[src/rtl/alu_cmd_sequencer_pkg.sv]
// Shared types for the ALU command sequencer and its companion ALU.
// Holds the opcode encoding, the flag bit positions and the FSM states.
package alu_cmd_sequencer_pkg;

    typedef enum logic [3:0] {
        OpAdd = 4'b0000,
        OpSub = 4'b0001,
        OpAnd = 4'b0010,
        OpOr  = 4'b0011,
        OpXor = 4'b0100,
        OpSll = 4'b0101,
        OpSlr = 4'b0110,
        OpSar = 4'b0111
    } alu_op_t;

    localparam int unsigned FlagZ = 3;
    localparam int unsigned FlagN = 2;
    localparam int unsigned FlagV = 1;
    localparam int unsigned FlagC = 0;

    typedef enum logic [1:0] {
        StIdle,
        StIssue,
        StCapture,
        StResp
    } seq_state_t;

endpackage

[src/rtl/alu_cmd_sequencer_if.sv]
// Command/response bus between a requester (master) and the sequencer (slave).
// Also carries the accumulator controls and status.
interface alu_cmd_sequencer_if #(
    parameter int unsigned N     = 3,
    parameter int unsigned CNT_W = 8
);
    logic             cmd_valid;
    logic             cmd_ready;
    logic [3:0]       cmd_op;
    logic [N-1:0]     cmd_a;
    logic [N-1:0]     cmd_b;
    logic             cmd_use_acc;
    logic             acc_clear;
    logic             rsp_valid;
    logic             rsp_ready;
    logic [N-1:0]     rsp_result;
    logic [3:0]       rsp_flags;
    logic [N-1:0]     acc;
    logic [CNT_W-1:0] op_count;

    modport master (
        output cmd_valid, cmd_op, cmd_a, cmd_b, cmd_use_acc, acc_clear, rsp_ready,
        input  cmd_ready, rsp_valid, rsp_result, rsp_flags, acc, op_count
    );

    modport slave (
        input  cmd_valid, cmd_op, cmd_a, cmd_b, cmd_use_acc, acc_clear, rsp_ready,
        output cmd_ready, rsp_valid, rsp_result, rsp_flags, acc, op_count
    );

endinterface

[src/rtl/alu_cmd_sequencer.sv]
// Initiator-side sequencer: takes commands, drives a combinational ALU, captures
// result and flags, and returns them over a response handshake; keeps an accumulator.
module alu_cmd_sequencer
    import alu_cmd_sequencer_pkg::*;
#(
    parameter int unsigned N     = 3,
    parameter int unsigned CNT_W = 8
) (
    input  logic           clk,
    input  logic           rst_n,
    alu_cmd_sequencer_if.slave bus,
    output logic [N-1:0]   alu_a,
    output logic [N-1:0]   alu_b,
    output logic [3:0]     alu_control,
    input  logic [N-1:0]   alu_result,
    input  logic           alu_z,
    input  logic           alu_n,
    input  logic           alu_v,
    input  logic           alu_c
);

    seq_state_t       state_q, state_d;
    logic [N-1:0]     alu_a_q, alu_a_d;
    logic [N-1:0]     alu_b_q, alu_b_d;
    logic [3:0]       alu_control_q, alu_control_d;
    logic [N-1:0]     rsp_result_q, rsp_result_d;
    logic [3:0]       rsp_flags_q, rsp_flags_d;
    logic [N-1:0]     acc_q, acc_d;
    logic [CNT_W-1:0] op_count_q, op_count_d;
    logic             cmd_ready;
    logic             accept;

    assign cmd_ready = rst_n & ((state_q == StIdle) | ((state_q == StResp) & bus.rsp_ready));
    assign accept    = bus.cmd_valid & cmd_ready;

    always_comb begin
        state_d       = state_q;
        alu_a_d       = alu_a_q;
        alu_b_d       = alu_b_q;
        alu_control_d = alu_control_q;
        rsp_result_d  = rsp_result_q;
        rsp_flags_d   = rsp_flags_q;
        acc_d         = acc_q;
        op_count_d    = op_count_q;

        if (bus.acc_clear) begin
            acc_d = '0;
        end

        // Operand A reads the registered acc, so a same-cycle clear does not affect it
        if (accept) begin
            alu_a_d       = bus.cmd_use_acc ? acc_q : bus.cmd_a;
            alu_b_d       = bus.cmd_b;
            alu_control_d = bus.cmd_op;
        end

        case (state_q)
            StIdle: begin
                if (accept) begin
                    state_d = StIssue;
                end
            end
            StIssue: begin
                state_d = StCapture;
            end
            StCapture: begin
                rsp_result_d       = alu_result;
                acc_d              = alu_result;
                rsp_flags_d[FlagZ] = alu_z;
                rsp_flags_d[FlagN] = alu_n;
                rsp_flags_d[FlagV] = alu_v;
                rsp_flags_d[FlagC] = alu_c;
                state_d            = StResp;
            end
            StResp: begin
                if (bus.rsp_ready) begin
                    if (op_count_q != {CNT_W{1'b1}}) begin
                        op_count_d = op_count_q + 1'b1;
                    end
                    state_d = accept ? StIssue : StIdle;
                end
            end
            default: state_d = StIdle;
        endcase
    end

    always_ff @(posedge clk or negedge rst_n) begin
        if (!rst_n) begin
            state_q       <= StIdle;
            alu_a_q       <= '0;
            alu_b_q       <= '0;
            alu_control_q <= '0;
            rsp_result_q  <= '0;
            rsp_flags_q   <= '0;
            acc_q         <= '0;
            op_count_q    <= '0;
        end else begin
            state_q       <= state_d;
            alu_a_q       <= alu_a_d;
            alu_b_q       <= alu_b_d;
            alu_control_q <= alu_control_d;
            rsp_result_q  <= rsp_result_d;
            rsp_flags_q   <= rsp_flags_d;
            acc_q         <= acc_d;
            op_count_q    <= op_count_d;
        end
    end

    assign alu_a          = alu_a_q;
    assign alu_b          = alu_b_q;
    assign alu_control    = alu_control_q;
    assign bus.cmd_ready  = cmd_ready;
    assign bus.rsp_valid  = (state_q == StResp);
    assign bus.rsp_result = rsp_result_q;
    assign bus.rsp_flags  = rsp_flags_q;
    assign bus.acc        = acc_q;
    assign bus.op_count   = op_count_q;

endmodule

[src/flat_wrapper.sv]
// flat-port wrapper written by rule: the top's interface ports become plain ports
module alu_cmd_sequencer_flat import alu_cmd_sequencer_pkg::*;
#(
    parameter int unsigned N     = 3,
    parameter int unsigned CNT_W = 8
)
  (clk, rst_n, alu_a, alu_b, alu_control, alu_result, alu_z, alu_n, alu_v, alu_c, bus_cmd_valid, bus_cmd_op, bus_cmd_a, bus_cmd_b, bus_cmd_use_acc, bus_acc_clear, bus_rsp_ready, bus_cmd_ready, bus_rsp_valid, bus_rsp_result, bus_rsp_flags, bus_acc, bus_op_count);
  alu_cmd_sequencer_if #(.N(N), .CNT_W(CNT_W)) bus_i ();
  input  logic clk;
  input  logic rst_n;
  output logic [N-1:0] alu_a;
  output logic [N-1:0] alu_b;
  output logic [3:0] alu_control;
  input  logic [N-1:0] alu_result;
  input  logic alu_z;
  input  logic alu_n;
  input  logic alu_v;
  input  logic alu_c;
  input wire logic [$bits(bus_i.cmd_valid)-1:0] bus_cmd_valid;
  input wire logic [$bits(bus_i.cmd_op)-1:0] bus_cmd_op;
  input wire logic [$bits(bus_i.cmd_a)-1:0] bus_cmd_a;
  input wire logic [$bits(bus_i.cmd_b)-1:0] bus_cmd_b;
  input wire logic [$bits(bus_i.cmd_use_acc)-1:0] bus_cmd_use_acc;
  input wire logic [$bits(bus_i.acc_clear)-1:0] bus_acc_clear;
  input wire logic [$bits(bus_i.rsp_ready)-1:0] bus_rsp_ready;
  output wire logic [$bits(bus_i.cmd_ready)-1:0] bus_cmd_ready;
  output wire logic [$bits(bus_i.rsp_valid)-1:0] bus_rsp_valid;
  output wire logic [$bits(bus_i.rsp_result)-1:0] bus_rsp_result;
  output wire logic [$bits(bus_i.rsp_flags)-1:0] bus_rsp_flags;
  output wire logic [$bits(bus_i.acc)-1:0] bus_acc;
  output wire logic [$bits(bus_i.op_count)-1:0] bus_op_count;
  assign bus_i.cmd_valid = bus_cmd_valid;
  assign bus_i.cmd_op = bus_cmd_op;
  assign bus_i.cmd_a = bus_cmd_a;
  assign bus_i.cmd_b = bus_cmd_b;
  assign bus_i.cmd_use_acc = bus_cmd_use_acc;
  assign bus_i.acc_clear = bus_acc_clear;
  assign bus_i.rsp_ready = bus_rsp_ready;
  assign bus_cmd_ready = bus_i.cmd_ready;
  assign bus_rsp_valid = bus_i.rsp_valid;
  assign bus_rsp_result = bus_i.rsp_result;
  assign bus_rsp_flags = bus_i.rsp_flags;
  assign bus_acc = bus_i.acc;
  assign bus_op_count = bus_i.op_count;
  alu_cmd_sequencer #(.N(N), .CNT_W(CNT_W)) u_core (.clk(clk), .rst_n(rst_n), .bus(bus_i), .alu_a(alu_a), .alu_b(alu_b), .alu_control(alu_control), .alu_result(alu_result), .alu_z(alu_z), .alu_n(alu_n), .alu_v(alu_v), .alu_c(alu_c));
endmodule
[config.mk]
export PLATFORM = ihp-sg13g2
export DESIGN_NAME = alu_cmd_sequencer_flat
export DESIGN_NICKNAME = d
export VERILOG_FILES = /design/src/rtl/alu_cmd_sequencer_pkg.sv /design/src/rtl/alu_cmd_sequencer_if.sv /design/src/rtl/alu_cmd_sequencer.sv /design/src/flat_wrapper.sv
export SDC_FILE = /design/constraint.sdc
export NUM_CORES = 1
export LEC_CHECK = 0
export ABC_CLOCK_PERIOD_IN_PS = 800
export BUFFER_PORTS_ARGS = -buffer_cell sg13g2_buf_2
export CORE_MARGIN = 20
export CORE_UTILIZATION = 44
export CTS_CLUSTER_SIZE = 7
export DETAILED_ROUTE_END_ITERATION = 8
export GPL_ROUTABILITY_DRIVEN = 0
export PLACE_DENSITY = 0.75
export SYNTH_ARGS = -nofsm -noshare
export SYNTH_HDL_FRONTEND = slang
export SYNTH_SLANG_ARGS = --single-unit
[constraint.sdc]
create_clock -name clk -period 0.8 [get_ports clk]
set_input_delay 0.16 -clock clk [delete_from_list [all_inputs] [get_ports clk]]
set_output_delay 0.16 -clock clk [all_outputs]
set_load 0.005 [all_outputs]
==> impl_metrics.xml, run 1 <==
<?xml version="1.0" encoding="UTF-8"?>
<metrics>
  <group name="pwr">
    <metric name="total_power" unit="mW">6.03</metric>
    <metric name="vdd_drop_max" unit="mV">16.0</metric>
    <metric name="power_density" unit="mW/mm^2">1800</metric>
    <metric name="p_leak" unit="nW">128</metric>
  </group>
  <group name="routing">
    <metric name="num_vias" unit="">1020</metric>
    <metric name="route.metal4.wl" unit="microns">28</metric>
    <metric name="firstDrtPassIters" unit="">3</metric>
    <metric name="detail_route_metal3_wl" unit="mm">1.81</metric>
    <metric name="wl" unit="mm">5.01</metric>
    <metric name="post-route-drc-count" unit="">0</metric>
    <metric name="dr_iter_0_viols" unit="">63</metric>
    <metric name="wirelength_metal2" unit="mm">3.17</metric>
    <metric name="wire_per_inst" unit="microns">25.3</metric>
    <metric name="detail-route-antenna-nets" unit="">0</metric>
    <metric name="viasPerCell" unit="">5.15</metric>
  </group>
  <group name="grt">
    <metric name="grt_antenna_before_repair" unit="">0</metric>
    <metric name="maximum_number_of_pins_on_one_net_before_global_route_repair" unit="">9</metric>
    <metric name="first_pass_grt_wire_length" unit="mm">7.40</metric>
    <metric name="grt.overflow.total" unit="">0</metric>
    <metric name="global_route.usage.total" unit="%">5.75</metric>
    <metric name="grt_pass1_vias" unit="">1068</metric>
  </group>
  <group name="critical_path">
    <metric name="worst_ep_required_time" unit="ns">0.64</metric>
    <metric name="critical_path_launch_point_type" unit="">flop</metric>
    <metric name="crit_type" unit="">flop to output port</metric>
    <metric name="worstPathMaxFanout" unit="">4</metric>
    <metric name="ff2ff_setup_slack" unit="ns">-0.16</metric>
    <metric name="arrival" unit="ns">0.84</metric>
    <metric name="endpoint_kind" unit="">output port</metric>
  </group>
  <group name="cells_and_area">
    <metric name="diodes" unit="">0</metric>
    <metric name="finish.cell_count_without_fillers" unit="">198</metric>
    <metric name="final_net_count" unit="">217</metric>
    <metric name="areaGrowthSynthToFinish" unit="%">42.8</metric>
    <metric name="utilization" unit="%">67.8</metric>
    <metric name="post_route_cells_drive_above_1_share" unit="%">46.0</metric>
    <metric name="mostFrequentLayoutCells" unit="">63 x buf_2, 24 x dfrbpq_1, 22 x mux2_1, 22 x buf_1, 10 x buf_4</metric>
    <metric name="layout_commonest_cell" unit="">buf_2</metric>
  </group>
  <group name="cts">
    <metric name="tritoncts" unit="">built</metric>
    <metric name="postCtsHoldBufs" unit="">0</metric>
    <metric name="worstSkewPairLatency" unit="ns">0.22</metric>
    <metric name="cts_max_path_buffers" unit="">2</metric>
    <metric name="cts.sinks" unit="">30</metric>
    <metric name="cts-htree-levels" unit="">3</metric>
    <metric name="total_cts_buffers" unit="">9</metric>
    <metric name="cts-root-buf" unit="">buf_4</metric>
    <metric name="cts.reportedPaths.clkPinSlew" unit="ns">0.04</metric>
  </group>
  <group name="timing">
    <metric name="report.final.hold_viol_count" unit="">0</metric>
    <metric name="timing.final.crit_share" unit="%">125</metric>
    <metric name="number_of_max_fanout_violations_in_the_final_report" unit="">0</metric>
    <metric name="rsz_0062_raised_after_global_routing" unit="">true</metric>
    <metric name="finalWorstPathRequiredPeriod" unit="ns">1.00</metric>
    <metric name="fin_worst_skew" unit="ns">0.00475</metric>
    <metric name="slew_headroom" unit="%">91.1</metric>
    <metric name="report.final.slew_viol_count" unit="">0</metric>
    <metric name="tightestPinTransition" unit="ns">0.223</metric>
    <metric name="maxClockFrequency" unit="MHz">999</metric>
    <metric name="post_route_setup_slack" unit="ns">-0.201</metric>
    <metric name="final-setup-viol-count" unit="">31</metric>
  </group>
  <group name="status">
    <metric name="violations_in_the_final_reports" unit="">setup timing</metric>
    <metric name="run_status" unit="">finished with violations</metric>
  </group>
  <group name="yosys">
    <metric name="synth_seq_cells" unit="">30</metric>
    <metric name="yosysUniqueCellTypes" unit="">20</metric>
    <metric name="yosys_warnings" unit="">1</metric>
    <metric name="postSynthAreaPerCell" unit="sq um">23.9</metric>
    <metric name="synth_cell_area" unit="sq mm">0.00234</metric>
    <metric name="seq_area_frac_synth" unit="%">62.8</metric>
    <metric name="syn-instance-count" unit="">98</metric>
    <metric name="synth.net_count" unit="">121</metric>
  </group>
  <group name="floorplanning">
    <metric name="die-area" unit="sq mm">0.0128</metric>
    <metric name="floorplan.initialDensity" unit="%">47.5</metric>
    <metric name="floorplan.core_area" unit="sq mm">0.00493</metric>
    <metric name="die_width" unit="microns">113</metric>
    <metric name="die_height" unit="microns">113</metric>
    <metric name="tapCellCount" unit="">0</metric>
    <metric name="floorplan.rows" unit="">18</metric>
    <metric name="num_io_pins" unit="">53</metric>
  </group>
  <group name="placement">
    <metric name="hpwlAfterDp" unit="mm">3.89</metric>
    <metric name="port_buf_inserts" unit="">52</metric>
    <metric name="dp_cells" unit="">172</metric>
  </group>
  <group name="run">
    <metric name="cap_viol_max_count" unit="">0</metric>
  </group>
  <group name="worst_hold_path">
    <metric name="worst_hold_path_type" unit="">input pin to flop</metric>
  </group>
</metrics>
[state kept, by name (all words and copies together) (netlist names)]
| name | count |
|---|---|
| u_core.alu_a | 3 |
| u_core.alu_b | 3 |
| u_core.alu_control | 4 |
| u_core.bus.acc | 3 |
| u_core.bus.op_count | 8 |
| u_core.bus.rsp_flags | 4 |
| u_core.bus.rsp_result | 3 |
| u_core.state_q | 2 |
[cell families after synthesis]
| family | count (synthesis) | share of synthesized area, % |
|---|---|---|
| DFF | 30 | 62.8 |
| and+or+nand+nor | 26 | 10.8 |
| AOI/OAI and AO/OA | 13 | 6.20 |
| buffers and inverters | 6 | 2.33 |
| muxes | 23 | 17.9 |
[what timing repair did]
item                                    4_1_cts  5_1_grt
endpoints found under the hold margin         0        0
pin swaps                                     9        7
resized for setup                            11        8
endpoints found under the setup margin       25       37
setup buffers                                 9        3
[metal layers]
layer | part of all wire [%] | vias up | global-route usage (%)
Metal5 | 0 | - | 0
Metal4 | 0.56 | 0 | 0
Metal1 | - | 569 | -
Metal2 | 63 | 445 | 17.2
Metal3 | 36 | 6 | 7.16
[path summary, 6_finish.rpt]
path / to / cells after the start / startpoint
worst max-delay path: bus_cmd_ready / 5 / u_core.state_q[1]$_DFFE_PN0P_
worst min-delay path: u_core.bus.rsp_flags[3]$_DFFE_PN0P_ / 2 / alu_z
worst max register to register: u_core.bus.op_count[2]$_DFFE_PN0P_ / 6 / u_core.state_q[0]$_DFFE_PN0P_
worst min register to register: u_core.bus.rsp_flags[3]$_DFFE_PN0P_ / 1 / u_core.bus.rsp_flags[3]$_DFFE_PN0P_
max in group asynchronous: u_core.alu_a[1]$_DFFE_PN0P_ / 3 / rst_n
min in group asynchronous: u_core.state_q[1]$_DFFE_PN0P_ / 2 / rst_n
[worst max-delay path, stage by stage (launching register included)]
cell and delay (ns):
dfrbpq_2 0.20, or2_2 0.14, buf_1 0.07, and2_1 0.09, nor2_2 0.05, buf_2 0.08
[cells in the mapped netlist]
master | count | area, sq um
a21o_1 | 6 | 76.2
a21oi_1 | 6 | 54.4
a21oi_2 | 1 | 14.5
and2_1 | 5 | 45.4
and3_1 | 1 | 12.7
and4_1 | 3 | 43.5
buf_2 | 1 | 9.07
buf_8 | 1 | 23.6
dfrbpq_1 | 30 | 1470
inv_1 | 4 | 21.8
mux2_1 | 22 | 399
mux2_2 | 1 | 20.0
nand2_1 | 4 | 29.0
nand2b_1 | 1 | 9.07
nand3_1 | 3 | 27.2
nand4_1 | 3 | 32.7
nor2_1 | 2 | 14.5
nor2b_1 | 2 | 18.1
nor3_1 | 1 | 9.07
or2_2 | 1 | 10.9
[layout make-up]
type | count | area (sq um)
clock buffer | 13 | 160
clock inverter | 2 | 10.9
fill | 227 | 1590
inverter | 4 | 21.8
multi-input combinational | 62 | 835
sequential | 30 | 1480
timing repair buffer | 87 | 835
[per-stage QoR]
step	cell area, sq um	worst slack, ns	TNS [ns]	hold slack [ns]
after floorplan	2350	-0.0346	-0.325	0.257
after global placement	3010	-0.0541	-0.956	0.304
after detailed placement	3010	-0.0908	-1.46	0.307
after CTS	3310	-0.238	-2.99	0.122
after global routing	3340	-0.272	-4.51	0.107
final	3340	-0.201	-3.00	0.128
[report_power, final]
part / switching [mW] / total [mW] / internal [mW]
logic: 0.734 / 1.92 / 1.19
clock network: 0.370 / 0.844 / 0.474
registers: 0.264 / 3.26 / 3.00
total: 1.37 / 6.03 / 4.66
Note: power is estimated with default switching activity, not from simulation.
==> run 2, diff against run 1 <==
- ABC_AREA: not set -> 1
- CORE_UTILIZATION: 44 -> 46
- CTS_BUF_LIST: not set -> sg13g2_buf_4 sg13g2_buf_8
- GPL_TIMING_DRIVEN: not set -> 1
- PLACE_DENSITY: 0.75 -> 0.78
==> run 2 against run 1 <==
Die area down 1.0%. The run still ends with setup timing unresolved. Critical path type unchanged. Hold slack worse by 0.016 ns. Sequential power down 4%.
==> impl_metrics.xml, run 2 <==
<?xml version="1.0" encoding="UTF-8"?>
<metrics>
  <group name="timing">
    <metric name="post_route_setup_slack" unit="ns">-0.242</metric>
    <metric name="slew_headroom" unit="%">91.2</metric>
    <metric name="tightestPinTransition" unit="ns">0.219</metric>
    <metric name="maxClockFrequency" unit="MHz">960</metric>
    <metric name="timing.final.crit_share" unit="%">130</metric>
    <metric name="report.final.hold_viol_count" unit="">0</metric>
    <metric name="finalWorstPathRequiredPeriod" unit="ns">1.04</metric>
    <metric name="report.final.slew_viol_count" unit="">0</metric>
    <metric name="fin_setup_tns" unit="ns">-3.39</metric>
    <metric name="rsz_0062_raised_after_global_routing" unit="">true</metric>
    <metric name="number_of_max_fanout_violations_in_the_final_report" unit="">0</metric>
    <metric name="fin_worst_skew" unit="ns">0.00579</metric>
    <metric name="final-setup-viol-count" unit="">21</metric>
  </group>
  <group name="critical_path">
    <metric name="critical_path_launch_point_type" unit="">flop</metric>
    <metric name="worst_ep_required_time" unit="ns">0.64</metric>
    <metric name="critical_path.max_stage_delay" unit="ns">0.19</metric>
    <metric name="arrival" unit="ns">0.88</metric>
    <metric name="cp_cell_sequence" unit="">nand2_2 &gt; nor2b_2 &gt; inv_2 &gt; o21ai_1 &gt; buf_1 &gt; inv_2 &gt; nor2b_1 &gt; buf_2</metric>
    <metric name="crit_type" unit="">flop to output port</metric>
    <metric name="ff2ff_setup_slack" unit="ns">-0.21</metric>
    <metric name="endpoint_kind" unit="">output port</metric>
    <metric name="cp_common_cell" unit="">inv_2</metric>
    <metric name="cp_slowest_cell" unit="">dfrbpq_1</metric>
    <metric name="r2r_end" unit="">u_core.alu_a[1]$_DFFE_PN0P_</metric>
    <metric name="worst_r2r_startpoint" unit="">u_core.state_q[1]$_DFFE_PN0P_</metric>
    <metric name="ff2ff_path_depth" unit="">9</metric>
    <metric name="worstPathMaxFanout" unit="">2</metric>
  </group>
  <group name="placement">
    <metric name="port_buf_inserts" unit="">52</metric>
    <metric name="hpwlAfterDp" unit="mm">4.22</metric>
    <metric name="post_place_worst_slack" unit="ns">-0.180</metric>
    <metric name="dp_cells" unit="">226</metric>
    <metric name="dpl-instance-area" unit="sq mm">0.00317</metric>
  </group>
  <group name="yosys">
    <metric name="yosys_most_used_dff" unit="">dfrbpq_1</metric>
    <metric name="synth_top_cells_by_count" unit="">30 x dfrbpq_1, 30 x nand2_1, 22 x inv_1, 22 x o21ai_1, 7 x nand3_1</metric>
    <metric name="syn-instance-count" unit="">139</metric>
    <metric name="yosys.area.top_type" unit="">dfrbpq_1</metric>
    <metric name="synth.net_count" unit="">162</metric>
    <metric name="postSynthAreaPerCell" unit="sq um">17.3</metric>
    <metric name="synth_seq_cells" unit="">30</metric>
    <metric name="synth_cell_area" unit="sq mm">0.00241</metric>
    <metric name="seq_area_frac_synth" unit="%">61.0</metric>
    <metric name="yosys_warnings" unit="">1</metric>
    <metric name="synth_top_area_share" unit="%">61.0</metric>
    <metric name="yosysUniqueCellTypes" unit="">21</metric>
    <metric name="synth.area.top_cells" unit="">dfrbpq_1 61%, nand2_1 9.0%, o21ai_1 8.3%</metric>
  </group>
  <group name="cells_and_area">
    <metric name="finish.cell_count_without_fillers" unit="">260</metric>
    <metric name="areaGrowthSynthToFinish" unit="%">51.1</metric>
    <metric name="layout_commonest_cell" unit="">buf_2</metric>
    <metric name="final_net_count" unit="">278</metric>
    <metric name="mostFrequentLayoutCells" unit="">66 x buf_2, 33 x buf_1, 27 x dfrbpq_1, 24 x inv_1, 22 x o21ai_1</metric>
    <metric name="final_area" unit="sq mm">0.00364</metric>
    <metric name="largest_register_ffs" unit="">8</metric>
    <metric name="diodes" unit="">0</metric>
    <metric name="post_route_cells_drive_above_1_share" unit="%">41.9</metric>
  </group>
  <group name="worst_hold_path">
    <metric name="min_to" unit="">u_core.alu_b[0]$_DFFE_PN0P_</metric>
    <metric name="worstHoldStart" unit="">bus_cmd_b[0]</metric>
    <metric name="timing.hold.worst_path_depth" unit="">3</metric>
    <metric name="worst_hold_path_type" unit="">input pin to flop</metric>
  </group>
  <group name="grt">
    <metric name="global_route.usage.total" unit="%">6.31</metric>
    <metric name="grt_antenna_before_repair" unit="">0</metric>
    <metric name="maximum_number_of_pins_on_one_net_before_global_route_repair" unit="">9</metric>
    <metric name="grt.overflow.total" unit="">0</metric>
    <metric name="first_pass_grt_wire_length" unit="mm">8.34</metric>
    <metric name="grt_pass1_vias" unit="">1296</metric>
    <metric name="top_usage_layer_grt" unit="">Metal2</metric>
    <metric name="metal2_demand_to_capacity_share_in_global_routing" unit="%">17.9</metric>
    <metric name="grt_util_metal4" unit="%">0</metric>
    <metric name="groute.layer.metal3.usage" unit="%">8.63</metric>
  </group>
  <group name="floorplanning">
    <metric name="num_io_pins" unit="">53</metric>
    <metric name="tapCellCount" unit="">0</metric>
    <metric name="die-area" unit="sq mm">0.0126</metric>
    <metric name="die_height" unit="microns">112</metric>
    <metric name="floorplan.core_area" unit="sq mm">0.00490</metric>
    <metric name="floorplan.initialDensity" unit="%">49.1</metric>
    <metric name="die_width" unit="microns">112</metric>
    <metric name="floorplan.rows" unit="">18</metric>
  </group>
  <group name="cts">
    <metric name="cts_max_path_buffers" unit="">2</metric>
    <metric name="worstSkewPairLatency" unit="ns">0.22</metric>
    <metric name="tritoncts" unit="">built</metric>
    <metric name="cts.reportedPaths.clkPinSlew" unit="ns">0.04</metric>
    <metric name="cts-htree-levels" unit="">3</metric>
    <metric name="cts.sinks" unit="">30</metric>
    <metric name="cts-root-buf" unit="">buf_4</metric>
    <metric name="total_cts_buffers" unit="">9</metric>
  </group>
  <group name="routing">
    <metric name="route.metal4.wl" unit="microns">81</metric>
    <metric name="wire_per_inst" unit="microns">21.6</metric>
    <metric name="wl" unit="mm">5.63</metric>
    <metric name="detail-route-antenna-nets" unit="">0</metric>
    <metric name="dr_iter_0_viols" unit="">61</metric>
    <metric name="post-route-drc-count" unit="">0</metric>
    <metric name="firstDrtPassIters" unit="">4</metric>
    <metric name="num_vias" unit="">1287</metric>
    <metric name="wirelength_metal2" unit="mm">3.41</metric>
    <metric name="detail_route_metal3_wl" unit="mm">2.14</metric>
    <metric name="viasPerCell" unit="">4.95</metric>
  </group>
  <group name="pwr">
    <metric name="power_density" unit="mW/mm^2">1640</metric>
    <metric name="vdd_drop_max" unit="mV">11.1</metric>
    <metric name="p_leak" unit="nW">107</metric>
  </group>
  <group name="run">
    <metric name="cap_viol_max_count" unit="">0</metric>
  </group>
  <group name="status">
    <metric name="violations_in_the_final_reports" unit="">setup timing</metric>
    <metric name="run_status" unit="">finished with violations</metric>
  </group>
</metrics>
-- run 2: cell type report --
| type | count | area (sq um) |
|---|---|---|
| Multi-Input combinational cell | 84 | 833 |
| Clock buffer | 9 | 131 |
| Clock inverter | 7 | 38.1 |
| Timing Repair Buffer | 108 | 1030 |
| Sequential cell | 30 | 1480 |
| Fill cell | 221 | 1260 |
| Inverter | 22 | 129 |
-- run 2: how the worst max path moves through the flow --
stage                                        from                            endpoint  slack (ns)  cells after the start
5_1_grt             u_core.state_q[1]$_DFFE_PN0P_                       bus_cmd_ready       -0.34                      8
2_1_floorplan  u_core.bus.op_count[1]$_DFFE_PN0P_  u_core.bus.op_count[5]$_DFFE_PN0P_       -0.23                      6
3_5_place_dp                        bus_rsp_ready   u_core.alu_control[0]$_DFFE_PN0P_       -0.18                      8
3_3_place_gp                        bus_rsp_ready         u_core.alu_b[0]$_DFFE_PN0P_       -0.12                      8
6_report            u_core.state_q[1]$_DFFE_PN0P_                       bus_cmd_ready       -0.24                      8
4_1_cts             u_core.state_q[1]$_DFFE_PN0P_                       bus_cmd_ready       -0.25                      8
-- run 2: critical path, delay by kind of cell, from the launching register on --
kind | cells | cell delay, ns
AO/OA/AOI/OAI | 1 | 0.05
buffers and inverters | 4 | 0.24
flip-flops | 1 | 0.19
AND/OR/NAND/NOR | 3 | 0.17
-- run 2: kinds of logic after synthesis --
family | count (synthesis) | synth area share [%]
AO/OA/AOI/OAI | 24 | 9.04
XOR/XNOR | 3 | 1.81
buffers and inverters | 25 | 6.48
flip-flops | 30 | 61.0
multiplexers | 4 | 3.01
AND/OR/NAND/NOR | 53 | 18.6
-- run 2: timing repair --
action | in CTS | in global routing
setup endpoints to repair | 25 | 34
endpoints found under the hold margin | 0 | 0
hold buffers | 0 | 0
pin swaps | 10 | 6
setup buffers | 20 | 9
gates resized for setup | 17 | 21
-- run 2: routing by layer --
metal,up-vias,part of all wire (%)
Metal3,22,38
Metal5,-,0
Metal4,0,1.4
Metal1,706,-
Metal2,559,61
-- run 2: through the flow --
stage	total power, mW	hold WS [ns]	util [%]
6_report	5.98	0.112	74.3
5_1_grt	6.30	0.0952	74.3
4_1_cts	5.76	0.108	71.7
3_5_place_dp	4.78	0.285	64.7
3_3_place_gp	4.68	0.275	64.7
2_1_floorplan	3.80	0.257	-
-- run 2: power breakdown --
group          switching [mW]  total [mW]  internal, mW
registers               0.232        3.13          2.90
logic                   0.900        2.03          1.13
clock network           0.373       0.810         0.437
total                    1.51        5.98          4.47
==> run 3, diff against run 2 <==
- ABC_CLOCK_PERIOD_IN_PS: 800 -> 900
- clock period: 0.8 -> 0.9 ns (I/O delays scaled with it)
==> run 3 against run 2 <==
The flow still finishes with violations (setup timing). Largest power group unchanged. Non-clock buffer count shrank 30. Clock skew is essentially flat. Via count shrank 11%. Sequential power shrank 12%. Clock power shrank 11%. Count of clock-buffer cells in the layout is the same.
==> impl_metrics.xml, run 3 (synthesis results as in run 2) <==
<?xml version="1.0" encoding="UTF-8"?>
<metrics>
  <group name="routing">
    <metric name="top_layer" unit="">Metal4</metric>
    <metric name="detail-route-antenna-nets" unit="">0</metric>
    <metric name="wl" unit="mm">4.88</metric>
    <metric name="post-route-drc-count" unit="">0</metric>
    <metric name="detail_route_metal3_wl" unit="mm">2.09</metric>
    <metric name="firstDrtPassIters" unit="">4</metric>
    <metric name="wirelength_metal2" unit="mm">2.73</metric>
    <metric name="num_vias" unit="">1145</metric>
    <metric name="dr_iter_0_viols" unit="">34</metric>
    <metric name="wire_per_inst" unit="microns">21.2</metric>
    <metric name="viasPerCell" unit="">4.98</metric>
    <metric name="route.metal4.wl" unit="microns">68</metric>
  </group>
  <group name="cells_and_area">
    <metric name="final_area" unit="sq mm">0.00324</metric>
    <metric name="post_route_cells_drive_above_1_share" unit="%">34.3</metric>
    <metric name="largest_register_ffs" unit="">8</metric>
    <metric name="fillerInstances" unit="">262</metric>
    <metric name="mostFrequentLayoutCells" unit="">56 x buf_2, 28 x nand2_1, 27 x dfrbpq_1, 26 x inv_1, 22 x o21ai_1</metric>
    <metric name="diodes" unit="">0</metric>
    <metric name="layout_commonest_cell" unit="">buf_2</metric>
    <metric name="areaGrowthSynthToFinish" unit="%">34.6</metric>
    <metric name="final_net_count" unit="">248</metric>
    <metric name="utilization" unit="%">66.1</metric>
  </group>
  <group name="floorplanning">
    <metric name="floorplan.rows" unit="">18</metric>
    <metric name="num_io_pins" unit="">53</metric>
    <metric name="die_height" unit="microns">112</metric>
    <metric name="die_width" unit="microns">112</metric>
    <metric name="die-area" unit="sq mm">0.0126</metric>
    <metric name="floorplan.initialDensity" unit="%">49.1</metric>
    <metric name="floorplan.core_area" unit="sq mm">0.00490</metric>
    <metric name="tapCellCount" unit="">0</metric>
  </group>
  <group name="critical_path">
    <metric name="cp_cell_sequence" unit="">nand2_2 &gt; nor2b_2 &gt; inv_2 &gt; o21ai_1 &gt; inv_1 &gt; nor2b_1 &gt; buf_2</metric>
    <metric name="worstPathMaxFanout" unit="">2</metric>
    <metric name="worst_ep_required_time" unit="ns">0.72</metric>
    <metric name="arrival" unit="ns">0.83</metric>
    <metric name="cp_slowest_cell" unit="">dfrbpq_2</metric>
    <metric name="r2r_end" unit="">u_core.alu_control[0]$_DFFE_PN0P_</metric>
    <metric name="crit_type" unit="">flop to output port</metric>
    <metric name="worst_r2r_startpoint" unit="">u_core.state_q[0]$_DFFE_PN0P_</metric>
    <metric name="endpoint_kind" unit="">output port</metric>
    <metric name="ff2ff_path_depth" unit="">8</metric>
    <metric name="ff2ff_setup_slack" unit="ns">-0.09</metric>
    <metric name="critical_path.max_stage_delay" unit="ns">0.19</metric>
    <metric name="critical_path_launch_point_type" unit="">flop</metric>
  </group>
  <group name="timing">
    <metric name="number_of_max_fanout_violations_in_the_final_report" unit="">0</metric>
    <metric name="rsz_0062_raised_after_global_routing" unit="">true</metric>
    <metric name="maxClockFrequency" unit="MHz">993</metric>
    <metric name="worst_hold_slack" unit="ns">0.139</metric>
    <metric name="timing.final.crit_share" unit="%">112</metric>
    <metric name="post_route_setup_slack" unit="ns">-0.107</metric>
    <metric name="finalWorstPathRequiredPeriod" unit="ns">1.01</metric>
    <metric name="report.final.slew_viol_count" unit="">0</metric>
    <metric name="tightestPinTransition" unit="ns">0.224</metric>
    <metric name="final-setup-viol-count" unit="">12</metric>
    <metric name="report.final.hold_viol_count" unit="">0</metric>
    <metric name="slew_headroom" unit="%">91.1</metric>
    <metric name="fin_worst_skew" unit="ns">0.00626</metric>
  </group>
  <group name="grt">
    <metric name="grt_pass1_vias" unit="">1201</metric>
    <metric name="first_pass_grt_wire_length" unit="mm">7.65</metric>
    <metric name="global_route.usage.total" unit="%">5.75</metric>
    <metric name="grt_antenna_before_repair" unit="">0</metric>
    <metric name="grt.overflow.total" unit="">0</metric>
    <metric name="maximum_number_of_pins_on_one_net_before_global_route_repair" unit="">9</metric>
  </group>
  <group name="cts">
    <metric name="cts.sinks" unit="">30</metric>
    <metric name="total_cts_buffers" unit="">9</metric>
    <metric name="worstSkewPairLatency" unit="ns">0.22</metric>
    <metric name="cts_max_path_buffers" unit="">2</metric>
    <metric name="cts-htree-levels" unit="">3</metric>
    <metric name="cts-root-buf" unit="">buf_4</metric>
    <metric name="tritoncts" unit="">built</metric>
    <metric name="cts.reportedPaths.clkPinSlew" unit="ns">0.04</metric>
  </group>
  <group name="pwr">
    <metric name="p_leak" unit="nW">121</metric>
    <metric name="total_power" unit="mW">4.86</metric>
    <metric name="vdd_drop_max" unit="mV">12.1</metric>
    <metric name="power_density" unit="mW/mm^2">1500</metric>
  </group>
  <group name="placement">
    <metric name="hpwlAfterDp" unit="mm">4.00</metric>
    <metric name="port_buf_inserts" unit="">52</metric>
    <metric name="dpl-instance-area" unit="sq mm">0.00303</metric>
    <metric name="post_place_worst_slack" unit="ns">-0.0705</metric>
  </group>
  <group name="worst_hold_path">
    <metric name="worst_hold_path_type" unit="">input pin to flop</metric>
    <metric name="worstHoldStart" unit="">bus_cmd_op[0]</metric>
    <metric name="min_to" unit="">u_core.alu_control[0]$_DFFE_PN0P_</metric>
    <metric name="timing.hold.worst_path_depth" unit="">3</metric>
  </group>
  <group name="run">
    <metric name="cap_viol_max_count" unit="">0</metric>
  </group>
  <group name="status">
    <metric name="run_status" unit="">finished with violations</metric>
    <metric name="violations_in_the_final_reports" unit="">setup timing</metric>
  </group>
</metrics>
run 3: stage by stage:
| step | TNS, ns | std cells |
|---|---|---|
| final | -0.873 | 230 |
| after global placement | -0.366 | 211 |
| after floorplan | -1.76 | 139 |
| after detailed placement | -0.682 | 211 |
| after global routing | -2.26 | 230 |
| after CTS | -0.807 | 231 |
run 3: timing repair:
| action | in CTS | in global routing |
|---|---|---|
| setup buffers | 5 | 4 |
| endpoints found under the setup margin | 15 | 22 |
| resized for setup | 3 | 5 |
| hold endpoints to repair | 0 | 0 |
| pin swaps | 5 | 5 |
| hold buffers | 0 | 0 |
run 3: critical path, delay by kind of cell (launching register included):
kind,cells,cell delay (ns)
AOI/OAI and AO/OA,1,0.05
buffers and inverters,3,0.19
DFF,1,0.19
and+or+nand+nor,3,0.19
run 3: worst max-delay path by stage:
stage,from,end,slack [ns],cells past startpoint
after floorplan,u_core.bus.op_count[1]$_DFFE_PN0P_,u_core.bus.op_count[5]$_DFFE_PN0P_,-0.13,6
after global placement,bus_rsp_ready,u_core.alu_control[2]$_DFFE_PN0P_,-0.04,7
after detailed placement,bus_rsp_ready,u_core.alu_b[0]$_DFFE_PN0P_,-0.07,7
after CTS,u_core.state_q[0]$_DFFE_PN0P_,bus_cmd_ready,-0.10,7
after global routing,u_core.state_q[0]$_DFFE_PN0P_,bus_cmd_ready,-0.21,7
final,u_core.state_q[0]$_DFFE_PN0P_,bus_cmd_ready,-0.11,7
run 3: layout make-up:
class / instances / area, sq um / share of cell area (%)
Sequential cell: 30 / 1480 / 45.5
Multi-Input combinational cell: 84 / 789 / 24.4
Timing Repair Buffer: 78 / 682 / 21.1
Clock buffer: 9 / 131 / 4.03
Inverter: 22 / 125 / 3.86
Clock inverter: 7 / 38.1 / 1.18
run 3: where the power goes:
group | switching [mW] | internal (mW)
clock | 0.330 | 0.388
combinational | 0.665 | 0.710
sequential | 0.190 | 2.58
run 3: per-layer routing:
layer | global-route usage (%) | vias to the layer above
Metal1 | - | 644
Metal2 | 14.7 | 483
Metal3 | 9.03 | 18
Metal4 | 0 | 0
Metal5 | 0 | -
